**src/rtl/aes_pkg.sv**
```systemverilog
// ============================================================================
// Module      : aes_pkg
// Description : Shared AES types, constants and the GF(2^8) xtime helper.
// Revision    : 1.0 - initial release
// ============================================================================
`default_nettype none

package aes_pkg;

    typedef enum logic [0:0] {
        IDLE = 1'b0,
        BUSY = 1'b1
    } fsm_state_t;

    localparam logic [7:0] AES_POLY = 8'h1B;
    localparam int         NUM_COLS = 4;
    localparam int         BYTE_W   = 8;

    // Multiply by x in GF(2^8), reduced modulo x^8 + x^4 + x^3 + x + 1.
    function automatic logic [BYTE_W-1:0] xtime(input logic [BYTE_W-1:0] a);
        return {a[BYTE_W-2:0], 1'b0} ^ (a[BYTE_W-1] ? AES_POLY : 8'h00);
    endfunction

endpackage

`default_nettype wire

```
**src/rtl/inv_mix_column_word.sv**
```systemverilog
// ============================================================================
// Module      : inv_mix_column_word
// Description : Combinational InvMixColumns on one 32-bit column (a0 = MSB).
// Revision    : 1.0 - initial release
// ============================================================================
`default_nettype none

module inv_mix_column_word
    import aes_pkg::*;
(
    input  logic [31:0] col_in,
    output logic [31:0] col_out
);

    logic [BYTE_W-1:0] a   [NUM_COLS];
    logic [BYTE_W-1:0] x2  [NUM_COLS];
    logic [BYTE_W-1:0] x4  [NUM_COLS];
    logic [BYTE_W-1:0] x8  [NUM_COLS];
    logic [BYTE_W-1:0] m09 [NUM_COLS];
    logic [BYTE_W-1:0] m0b [NUM_COLS];
    logic [BYTE_W-1:0] m0d [NUM_COLS];
    logic [BYTE_W-1:0] m0e [NUM_COLS];

    genvar i;
    generate
        for (i = 0; i < NUM_COLS; i++) begin : g_byte
            assign a[i]   = col_in[31-8*i -: 8];
            assign x2[i]  = xtime(a[i]);
            assign x4[i]  = xtime(x2[i]);
            assign x8[i]  = xtime(x4[i]);
            // Constants decomposed into powers of x: 9=8+1, b=8+2+1, d=8+4+1, e=8+4+2.
            assign m09[i] = x8[i] ^ a[i];
            assign m0b[i] = x8[i] ^ x2[i] ^ a[i];
            assign m0d[i] = x8[i] ^ x4[i] ^ a[i];
            assign m0e[i] = x8[i] ^ x4[i] ^ x2[i];
        end
    endgenerate

    assign col_out = {m0e[0] ^ m0b[1] ^ m0d[2] ^ m09[3],
                      m09[0] ^ m0e[1] ^ m0b[2] ^ m0d[3],
                      m0d[0] ^ m09[1] ^ m0e[2] ^ m0b[3],
                      m0b[0] ^ m0d[1] ^ m09[2] ^ m0e[3]};

endmodule

`default_nettype wire

```
**src/rtl/inv_mix_columns_seq.sv**
```systemverilog
// ============================================================================
// Module      : inv_mix_columns_seq
// Description : Sequential AES InvMixColumns; one column per cycle, or all four
//               at once when INV_MIX_COLUMNS_PARALLEL_EN is defined.
// Revision    : 1.0 - initial release
// ============================================================================
`default_nettype none

module inv_mix_columns_seq
    import aes_pkg::*;
(
    input  logic         clk,
    input  logic         rst,
    input  logic         enableInvMixColumns,
    input  logic [0:127] state,
    output logic [0:127] stateOut,
    output logic         busy,
    output logic         invMixColumnsDone
);

    fsm_state_t   fsm_q;
    fsm_state_t   fsm_d;
    logic [0:127] captured;
    logic         last;

`ifdef INV_MIX_COLUMNS_PARALLEL_EN
    logic [0:127] par_out;

    genvar c;
    generate
        for (c = 0; c < NUM_COLS; c++) begin : g_col
            inv_mix_column_word u_col (
                .col_in  (captured[32*c +: 32]),
                .col_out (par_out[32*c +: 32])
            );
        end
    endgenerate

    assign last = 1'b1;
`else
    logic [1:0]  colCnt;
    logic [31:0] col_sel;
    logic [31:0] col_res;

    assign col_sel = captured[{colCnt, 5'b0} +: 32];
    assign last    = (colCnt == 2'd3);

    inv_mix_column_word u_col (
        .col_in  (col_sel),
        .col_out (col_res)
    );
`endif

    always_comb begin
        fsm_d = fsm_q;
        case (fsm_q)
            IDLE:    if (enableInvMixColumns) fsm_d = BUSY;
            BUSY:    if (last)                fsm_d = IDLE;
            default: fsm_d = IDLE;
        endcase
    end

    always_ff @(posedge clk or posedge rst) begin
        if (rst) begin
            fsm_q             <= IDLE;
            captured          <= '0;
            stateOut          <= '0;
            busy              <= 1'b0;
            invMixColumnsDone <= 1'b0;
`ifndef INV_MIX_COLUMNS_PARALLEL_EN
            colCnt            <= 2'd0;
`endif
        end else begin
            fsm_q             <= fsm_d;
            invMixColumnsDone <= 1'b0;
            if (fsm_q == IDLE) begin
                if (enableInvMixColumns) begin
                    captured <= state;
                    busy     <= 1'b1;
`ifndef INV_MIX_COLUMNS_PARALLEL_EN
                    colCnt   <= 2'd0;
`endif
                end
            end else begin
`ifdef INV_MIX_COLUMNS_PARALLEL_EN
                stateOut <= par_out;
`else
                stateOut[{colCnt, 5'b0} +: 32] <= col_res;
                colCnt                         <= colCnt + 2'd1;
`endif
                if (last) begin
                    invMixColumnsDone <= 1'b1;
                    busy              <= 1'b0;
                end
            end
        end
    end

endmodule

`default_nettype wire

```
**config.mk**
```make
export PLATFORM = asap7
export DESIGN_NAME = inv_mix_columns_seq
export DESIGN_NICKNAME = d
export VERILOG_FILES = /design/src/rtl/aes_pkg.sv /design/src/rtl/inv_mix_column_word.sv /design/src/rtl/inv_mix_columns_seq.sv
export SDC_FILE = /design/constraint.sdc
export NUM_CORES = 1
export LEC_CHECK = 0
export ABC_AREA = 0
export BUFFER_PORTS_ARGS = -buffer_cell BUFx2_ASAP7_75t_R
export CORE_UTILIZATION = 53
export CORNER = TC
export CTS_CLUSTER_SIZE = 12
export DETAILED_ROUTE_END_ITERATION = 12
export PLACE_DENSITY_LB_ADDON = 0.05
export SYNTH_ARGS = -nofsm -noshare
export SYNTH_HDL_FRONTEND = slang
export SYNTH_SLANG_ARGS = --single-unit
```
**constraint.sdc**
```tcl
# times in ps, capacitances in fF
create_clock -name clk -period 721 [get_ports clk]
set_input_delay 36.05 -clock clk [delete_from_list [all_inputs] [get_ports clk]]
set_output_delay 36.05 -clock clk [all_outputs]
set_load 2 [all_outputs]
```
==> impl_results.md, run 1 <==
- Status: finished, violations left
- Failing checks: slew limit
- R2R Setup Slk: 182 ps
- Routed via count: 16653
- Worst-path clk slew: 16 ps
- # DRC: 0
- CTS tree: built
- Warning count from the yosys run: 1
- Initial Util: 0.533
- Post-CTS Setup Bufs: 0
- Yosys reg bits: 261
- Minimum clock period: 539 ps
- Async set-reset flop share out of synthesis: 1.00
- # setup viols final: 0
- Hold Startpoint: state[70]
- Netlist cell types: 24
- 1st-pass router iterations: 4
- CTS sink count: 261
- CP max FO: 128
- CP max stage cell: DFFASRHQNx1
- Final Max Slew Viols: 10
- Commonest non-fill, non-tap cell in the layout: BUFx2
- Post-DP HPWL: 3400 um
- CTS H-Tree Depth: 1
- CP startpoint kind: register
- FMAX: 1850 MHz
- Final period util: 0.748
- CORE AREA: 411 sq um
- Full die area: 499 sq um
- Layout Nets: 2592
- Post-route ant nets: 0
- Final Hold Violating Endpoints: 0
- Syn-to-layout area delta: 34.9%
- Num ports: 261
- Proportion of layout cells with a drive suffix above 1: 0.555
- Clk Tree Root Cell: BUFx4
- Routability cong.: 0.592
- Syn Inst Count: 1453
- Synthesized area: 219 sq um
- Clk buf depth: 3
- Max_slew headroom: -0.00513
- Remaining Overflow, GRT: 0
- Crit Path Class: register to register
- Final setup TNS: 0 ps
- Commonest non-fill, non-tap cells in the layout: BUFx2, NAND2x1, DFFASRHQNx1, TIEHIx1, OA21x2
- Diodes inserted: 0
- Reg2reg end: stateOut[34]
- Skew-Pair Late Insertion Delay: 106 ps
- Worst hold path depth: 5
- Die Wd: 22.3 um
- Post-synthesis sequential area ratio: 0.452
- Critical Path End Type: register
- CTS buffer count: 31
- Syn Area/Cell: 0.151 sq um
- Max Cap Violations: 0
- Hold Path End: captured[70]
- Gr usage total: 0.121
- Kind of cell adding the most delay to the critical path: XOR/XNOR gates
- Row count: 75
- Buf/Inv on CP: 1
- Cell Chain, Critical Path: BUFx6f > NAND2x1 > OA211x2 > NOR2x2 > XOR2x2 > XNOR2x2 > XOR2x2 > XNOR2x2 > XNOR2x1 > OA21x2
- DR WL/cell: 2.03 um
- Via/cell ratio: 6.32
- Top FF cell, synth: DFFASRHQNx1
- Post_cts resized: 0
- Die height: 22.3 um
- Hold WC Path Type: primary input to register
- Initial DRC count: 369
- Delay of the slowest cell on the worst path: 68 ps
- Largest net degree at the start of global routing: 130
- Reg2Reg Depth: 10
- First-pass GRT wire length: 7930 um
- Worst slew pin tran: 322 ps
- RSZ-0062 raised after global routing: no
- Hold_buf cts: 424
- Worst clock skew: 8.52 ps
- FF-to-FF Start: colCnt[0]
- PortBufs: 260
- Routed WL: 5360 um
- Arr. time, crit path: 625 ps
- Required time of the critical path: 807 ps
- Number of global-route vias before repair: 15075
## worst min-delay path, stage by stage
cell    delay, ps
BUFx2          15
BUFx2          18
BUFx2          18
OA21x2         22
BUFx2          17
## cells by family (layout without fill, tap and decap cells)
family,count (synthesis),in the layout,synth area share
flops,261,261,0.452
compound gates,325,325,0.155
xor+xnor,234,234,0.174
simple gates,360,360,0.149
other cells,1,261,0.000200
buf+inv,272,1044,0.0689
## per-layer routing
metal	share of wire	track usage	wire [um]	up-vias
M7	0	0	0	-
M6	0	0	0	0
M5	0.032	0.0255	173	0
M4	0.098	0.0262	526	196
M3	0.52	0.257	2780	1160
M2	0.35	0.284	1880	9110
M1	-	-	-	6187
## flip-flops by register name (all words and copies together), names as in the netlist
signal	flops
busy	1
invMixColumnsDone	1
fsm_q	1
colCnt	2
stateOut	128
captured	128
## synth_stat cells, types with 4 or more instances
| cell | number | share of area |
|---|---|---|
| INVx1 | 195 | 0.039 |
| NOR2x1 | 10 | 0.0040 |
| BUFx6f | 4 | 0.0027 |
| DFFASRHQNx1 | 261 | 0.45 |
| OR3x1 | 4 | 0.0016 |
| XOR2x2 | 37 | 0.027 |
| NOR2x2 | 21 | 0.014 |
| NAND2x1 | 319 | 0.13 |
| BUFx2 | 63 | 0.021 |
| BUFx3 | 5 | 0.0020 |
| XNOR2x1 | 47 | 0.038 |
| OA211x2 | 61 | 0.032 |
| OA21x2 | 256 | 0.12 |
| AO21x1 | 4 | 0.0016 |
| XNOR2x2 | 149 | 0.11 |
## how the worst max path moves through the flow
stage,startpoint,to,slack (ps),depth (start not counted)
6_report,colCnt[0],stateOut[34],182,10
5_1_grt,colCnt[1],stateOut[74],185,10
4_1_cts,colCnt[1],stateOut[106],204,10
3_5_place_dp,colCnt[1],stateOut[34],207,10
3_3_place_gp,colCnt[1],stateOut[34],209,10
2_1_floorplan,colCnt[0],stateOut[19],307,11
## per-stage QoR
step	area (sq um)	hold WS (ps)	util	instances	setup WS, ps
detailed placement	249	58.3	0.605	2058	207
global route	296	0.533	0.719	2635	185
finish	296	8.10	0.719	2635	182
global placement	249	57.5	0.605	2058	209
floorplan	230	46.7	-	1713	307
CTS	288	-1.39	0.701	2539	204
## layout make-up
type | count | area (sq um)
Inverter | 196 | 8.69
Clock buffer | 54 | 8.27
Timing Repair Buffer | 791 | 58.7
Clock inverter | 3 | 0.233
Fill cell | 1952 | 116
Tie cell | 261 | 11.4
Sequential cell | 261 | 98.9
Tap cell | 150 | 4.37
Multi-Input combinational cell | 919 | 105
Power of run 1 is left out: the tool's default activity adds up to more than one toggle a clock period on the data nets, which glitch-free logic cannot reach.
==> run 2: changes to the inputs <==
==> constraint.sdc (replaced) <==
# times in ps, capacitances in fF
create_clock -name clk -period 475 [get_ports clk]
set_input_delay 23.75 -clock clk [delete_from_list [all_inputs] [get_ports clk]]
set_output_delay 23.75 -clock clk [all_outputs]
set_load 2 [all_outputs]
==> run 2 against run 1 <==
Effect of this change:
- the flow now finishes without violations
- register-to-register slack worse by 170 ps
- non-clock buffer count up 14
- sequential share of layout area decreased by 0.17 points
- setup slack worse by 170 ps
- final area is 0.50% higher
- via count rose by 1.3%
- critical path depth grew 1
- sequential cell count stayed put
==> impl_results.md, run 2 (same netlist as run 1, synthesis figures left out) <==
- Reg2reg end: stateOut[37]
- Top routing layer in use: M5
- Skew-Pair Late Insertion Delay: 106 ps (about the same)
- Worst-path clk slew: 16 ps (about the same)
- M3 wire length: 2890 um (+4.0%)
- Post-route ant nets: 0 (unchanged)
- Status: completed
- Critical Path End Type: register
- First-pass GRT wire length: 8070 um (+1.8%)
- Delay of the slowest cell on the worst path: 66 ps (-2 ps)
- CORE AREA: 411 sq um (unchanged)
- Die Wd: 22.3 um (unchanged)
- CTS sink count: 261 (unchanged)
- Number of global-route vias before repair: 15234 (+1.1%)
- Num ports: 261 (unchanged)
- Routed wl M4: 521 um (-0.95%)
- Via/cell ratio: 6.37 (+0.77%)
- CP startpoint kind: register
- Crit Path Class: register to register
- RSZ-0062 raised after global routing: no
- Clk Tree Root Cell: BUFx4
- Dpl ws: 28.2 ps (-179 ps)
- Final Max Slew Viols: 0 (-10)
- Diodes inserted: 0 (unchanged)
- CTS H-Tree Depth: 1 (unchanged)
- Initial Util: 0.533 (unchanged)
- Die height: 22.3 um (unchanged)
- Arr. time, crit path: 541 ps (-84 ps)
- Clk buf depth: 3 (unchanged)
- # DRC: 0 (unchanged)
- Worst clock skew: 8.17 ps (-0.349 ps)
- Commonest non-fill, non-tap cell in the layout: BUFx2
- Routed via count: 16871 (+1.3%)
- Hold WS: 8.42 ps (+0.323 ps)
- Syn-to-layout area delta: 35.6%
- Final Hold Violating Endpoints: 0 (unchanged)
- Routability cong.: 0.610 (+3.0%)
- Hold WC Path Type: primary input to register
- CP max FO: 36 (-72%)
- Post-DP HPWL: 3510 um (+2.9%)
- Max Cap Violations: 0 (unchanged)
- PortBufs: 260 (unchanged)
- CP max stage cell: DFFASRHQNx1
- Initial DRC count: 255 (-31%)
- M2 Wirelength: 1960 um (+4.4%)
- Area of the multi-input gates: 105 sq um (unchanged)
- 1st-pass router iterations: 4 (unchanged)
- R2R Setup Slk: 16 ps (-165 ps)
- Gr usage total: 0.124 (+0.00229)
- Setup crit end: stateOut[37]
- Non-Filler Instances: 2649 (+0.53%)
- # setup viols final: 0 (unchanged)
- DR WL/cell: 2.09 um (+2.8%)
- Reg2Reg Depth: 11 (+1)
- FF-to-FF Start: colCnt[0]
- Cell Chain, Critical Path: BUFx6f > BUFx6f > NAND2x1 > OA211x2 > NOR2x2 > XNOR2x2 > XNOR2x1 > XNOR2x2 > XOR2x2 > XNOR2x1 > OA21x2
- Fillcell total: 1892 (-3.1%)
- Final setup TNS: 0 ps (unchanged)
- Remaining Overflow, GRT: 0 (unchanged)
- Fin worst setup slack: 16.5 ps (-165 ps)
- CTS tree: built
- FMAX: 2180 MHz (+18%)
- Top flop regs: captured: 128 flops, stateOut: 128 flops, colCnt: 2 flops
- CTS buffer count: 31 (unchanged)
- Register area: 98.9 sq um (unchanged)
- Placed Cells incl. Taps: 2071 (+0.63%)
- Routed WL: 5540 um (+3.3%)
- Proportion of layout cells with a drive suffix above 1: 0.558 (+0.00249)
- Required time of the critical path: 557 ps (-250 ps)
- Final period util: 0.965 (+0.218)
- Commonest non-fill, non-tap cells in the layout: BUFx2, NAND2x1, DFFASRHQNx1, TIEHIx1, OA21x2
- Minimum clock period: 459 ps (-80.6 ps)
- Max_slew headroom: 0.264 (+0.269)
- Worst slew pin tran: 235 ps (-86.2 ps)
- Full die area: 499 sq um (unchanged)
- Row count: 75 (unchanged)
- Layout Nets: 2606 (+0.54%)
- Crit. Startpoint: colCnt[0]
- Largest net degree at the start of global routing: 88 (-32%)
-- run 2: cell count changes in the layout (fill, tap and decap cells not counted) --
cell    change
BUFx3      +10
BUFx6f      +5
BUFx8       +2
BUFx10      +1
BUFx2       -1
BUFx24      -1
INVx3       -1
INVx4       -1
-- run 2: layout make-up --
| class | count | share of cell area |
|---|---|---|
| sequential | 261 | 0.333 |
| clock buffer | 56 | 0.0300 |
| timing repair buffer | 805 | 0.201 |
| inverter | 196 | 0.0293 |
| clock inverter | 1 | 0.000245 |
| tie | 261 | 0.0384 |
| tap | 150 | 0.0147 |
| multi-input combinational | 919 | 0.353 |
-- run 2: what timing repair did --
| action | 4_1_cts | 5_1_grt |
|---|---|---|
| hold buffers | 426 | 95 |
| setup buffers | 0 | 0 |
| hold endpoints to repair | 263 | 95 |
-- run 2: critical path: cells and delay by family, from the launching register on --
kind                      cells  cell delay [ps]
buffers and inverters         2               63
and+or+nand+nor               2               41
AOI/OAI and AO/OA             2               62
xor gates and xnor gates      5              188
DFF                           1               66
-- run 2: layer usage --
layer / up-vias / track usage
M7: - / 0
M6: 0 / 0
M5: 0 / 0.0258
M4: 189 / 0.0250
M3: 1181 / 0.262
M2: 9288 / 0.291
M1: 6213 / -
-- run 2: worst min path at each step --
stage / startpoint / end / slack [ps] / cells past startpoint
after detailed placement: state[81] / captured[81] / 51 / 2
after global placement: state[81] / captured[81] / 51 / 2
after global routing: state[65] / captured[65] / 1 / 6
final: state[65] / captured[65] / 8 / 6
after floorplan: state[0] / captured[0] / 34 / 1
after CTS: state[20] / captured[20] / -13 / 5
-- run 2: per-stage QoR --
stage,utilization,area [sq um]
2_1_floorplan,-,230
3_3_place_gp,0.608,250
3_5_place_dp,0.608,250
4_1_cts,0.706,290
5_1_grt,0.723,297
6_report,0.723,297
Power of run 2 is left out for the same reason.
==> run 3: changes to the inputs <==
--- a/config.mk
+++ b/config.mk
@@ -12,6 +12,7 @@
 export CTS_CLUSTER_SIZE = 12
 export DETAILED_ROUTE_END_ITERATION = 12
 export PLACE_DENSITY_LB_ADDON = 0.05
+export RECOVER_POWER = 50
 export SYNTH_ARGS = -nofsm -noshare
 export SYNTH_HDL_FRONTEND = slang
 export SYNTH_SLANG_ARGS = --single-unit
==> run 3 against run 2 <==
Effect of this change:
- the run now ends with capacitance limit, slew limit unresolved
- non-clock buffer count unchanged
- register-to-register slack hardly changed
- setup slack improved by 1.4 ps
- critical path depth unchanged
==> impl_results.md, run 3 (same netlist as run 1, synthesis figures left out) <==
- # DRC: 0 (unchanged)
- CORE AREA: 411 sq um (unchanged)
- Full die area: 499 sq um (unchanged)
- Final Hold Violating Endpoints: 0 (unchanged)
- Routed via count: 16895 (+0.14%)
- Largest net degree at the start of global routing: 88 (unchanged)
- Routed WL: 5540 um (unchanged)
- Initial Util: 0.533 (unchanged)
- Post-CTS Setup Bufs: 0 (unchanged)
- Via/cell ratio: 6.38 (+0.14%)
- Num ports: 261 (unchanged)
- Required time of the critical path: 557 ps (about the same)
- Die Wd: 22.3 um (unchanged)
- 1st-pass router iterations: 4 (unchanged)
- Worst clock skew: 8.19 ps (+0.0149 ps)
- Arr. time, crit path: 539 ps (-2 ps)
- Clk Tree Root Cell: BUFx4
- Hold_buf cts: 426 (unchanged)
- Routability cong.: 0.610 (unchanged)
- First-pass GRT wire length: 8070 um (unchanged)
- Commonest non-fill, non-tap cells in the layout: BUFx2, NAND2x1, DFFASRHQNx1, TIEHIx1, OA21x2
- FMAX: 2190 MHz (+0.30%)
- Hold Path End: captured[65]
- Gr usage total: 0.124 (unchanged)
- # setup viols final: 0 (unchanged)
- Worst-path clk slew: 16 ps (about the same)
- Skew-Pair Late Insertion Delay: 106 ps (about the same)
- Number of global-route vias before repair: 15234 (unchanged)
- Critical Path End Type: register
- CTS buffer count: 31 (unchanged)
- CP startpoint kind: register
- Post-DP HPWL: 3510 um (unchanged)
- Reg2reg end: stateOut[37]
- Final setup TNS: 0 ps (unchanged)
- Crit Path Class: register to register
- M3 wire length: 2910 um (+0.66%)
- Diodes inserted: 0 (unchanged)
- Post-route ant nets: 0 (unchanged)
- Worst slew pin tran: 520 ps (+284 ps)
- RSZ-0062 raised after global routing: no
- Hold WC Path Type: primary input to register
- Max Cap Violations: 1 (+1)
- Max_slew headroom: -0.624 (-0.888)
- Worst hold path depth: 6 (unchanged)
- M2 Wirelength: 1940 um (-0.92%)
- CTS tree: built
- Final period util: 0.962 (-0.00291)
- Syn-to-layout area delta: 35.4%
- FF-to-FF Start: colCnt[0]
- Hold Startpoint: state[65]
- Failing checks: capacitance limit, slew limit
- PortBufs: 260 (unchanged)
- Top flop regs: captured: 128 flops, stateOut: 128 flops, colCnt: 2 flops
- Row count: 75 (unchanged)
- Clk buf depth: 3 (unchanged)
- Final Max Slew Viols: 138 (+138)
- Commonest non-fill, non-tap cell in the layout: BUFx2
- DR WL/cell: 2.09 um (unchanged)
- Layout Nets: 2606 (unchanged)
- CTS H-Tree Depth: 1 (unchanged)
- Routed wl M4: 521 um (unchanged)
- Remaining Overflow, GRT: 0 (unchanged)
- Proportion of layout cells with a drive suffix above 1: 0.557 (about the same)
- Die height: 22.3 um (unchanged)
- CTS sink count: 261 (unchanged)
- Minimum clock period: 457 ps (-1.38 ps)
- Status: finished, violations left
- Reg2Reg Depth: 11 (unchanged)
- Initial DRC count: 245 (-3.9%)
- CP max FO: 36 (unchanged)
- R2R Setup Slk: 18 ps (about the same)
## run 3: cell types whose count changed in the layout (fill, tap and decap cells not counted)
cell / delta
BUFx3: -2
BUFx6f: -1
BUFx2: +4
INVx1: +1
BUFx8: -1
INVx8: -1
## run 3: cell type report
cell class,count,area (sq um)
clock buffer,56,8.91
inverter,196,8.59
tap,150,4.37
fill,1894,114
multi-input combinational,919,105
timing repair buffer,805,59.5
clock inverter,1,0.0729
tie,261,11.4
sequential,261,98.9
## run 3: worst max-delay path by stage
stage / from / endpoint / slack [ps] / depth (start not counted)
3_3_place_gp: colCnt[0] / stateOut[51] / 31 / 11
2_1_floorplan: colCnt[0] / stateOut[19] / 61 / 11
3_5_place_dp: colCnt[0] / stateOut[51] / 28 / 11
5_1_grt: colCnt[0] / stateOut[37] / 10 / 11
4_1_cts: colCnt[0] / stateOut[74] / 25 / 11
6_report: colCnt[0] / stateOut[37] / 18 / 11
## run 3: critical path, cell delays in order, from the launching register on
cell and delay [ps]:
DFFASRHQNx1 65, BUFx6f 31, BUFx6f 33, NAND2x1 24, OA211x2 34, NOR2x2 16
XNOR2x2 36, XNOR2x1 28, XNOR2x2 46, XOR2x2 45, XNOR2x1 33, OA21x2 28
## run 3: per-stage QoR
step | hold slack, ps | cells | cell area [sq um] | setup WS (ps) | utilization
5_1_grt | 1.42 | 2649 | 297 | 9.81 | 0.722
4_1_cts | -12.6 | 2554 | 290 | 25.4 | 0.706
6_report | 8.81 | 2649 | 297 | 17.8 | 0.722
3_3_place_gp | 50.8 | 2071 | 250 | 30.8 | 0.608
3_5_place_dp | 51.0 | 2071 | 250 | 28.2 | 0.608
2_1_floorplan | 34.4 | 1713 | 230 | 61.4 | -
## run 3: layer usage
layer  global-route usage  part of all wire  up-vias
M1                      -                 -     6210
M6                      0                 0        0
M3                  0.262              0.53     1180
M7                      0                 0        -
M2                  0.291              0.35     9309
M5                 0.0258             0.029        0
M4                 0.0250             0.094      196
Power of run 3 is left out for the same reason.
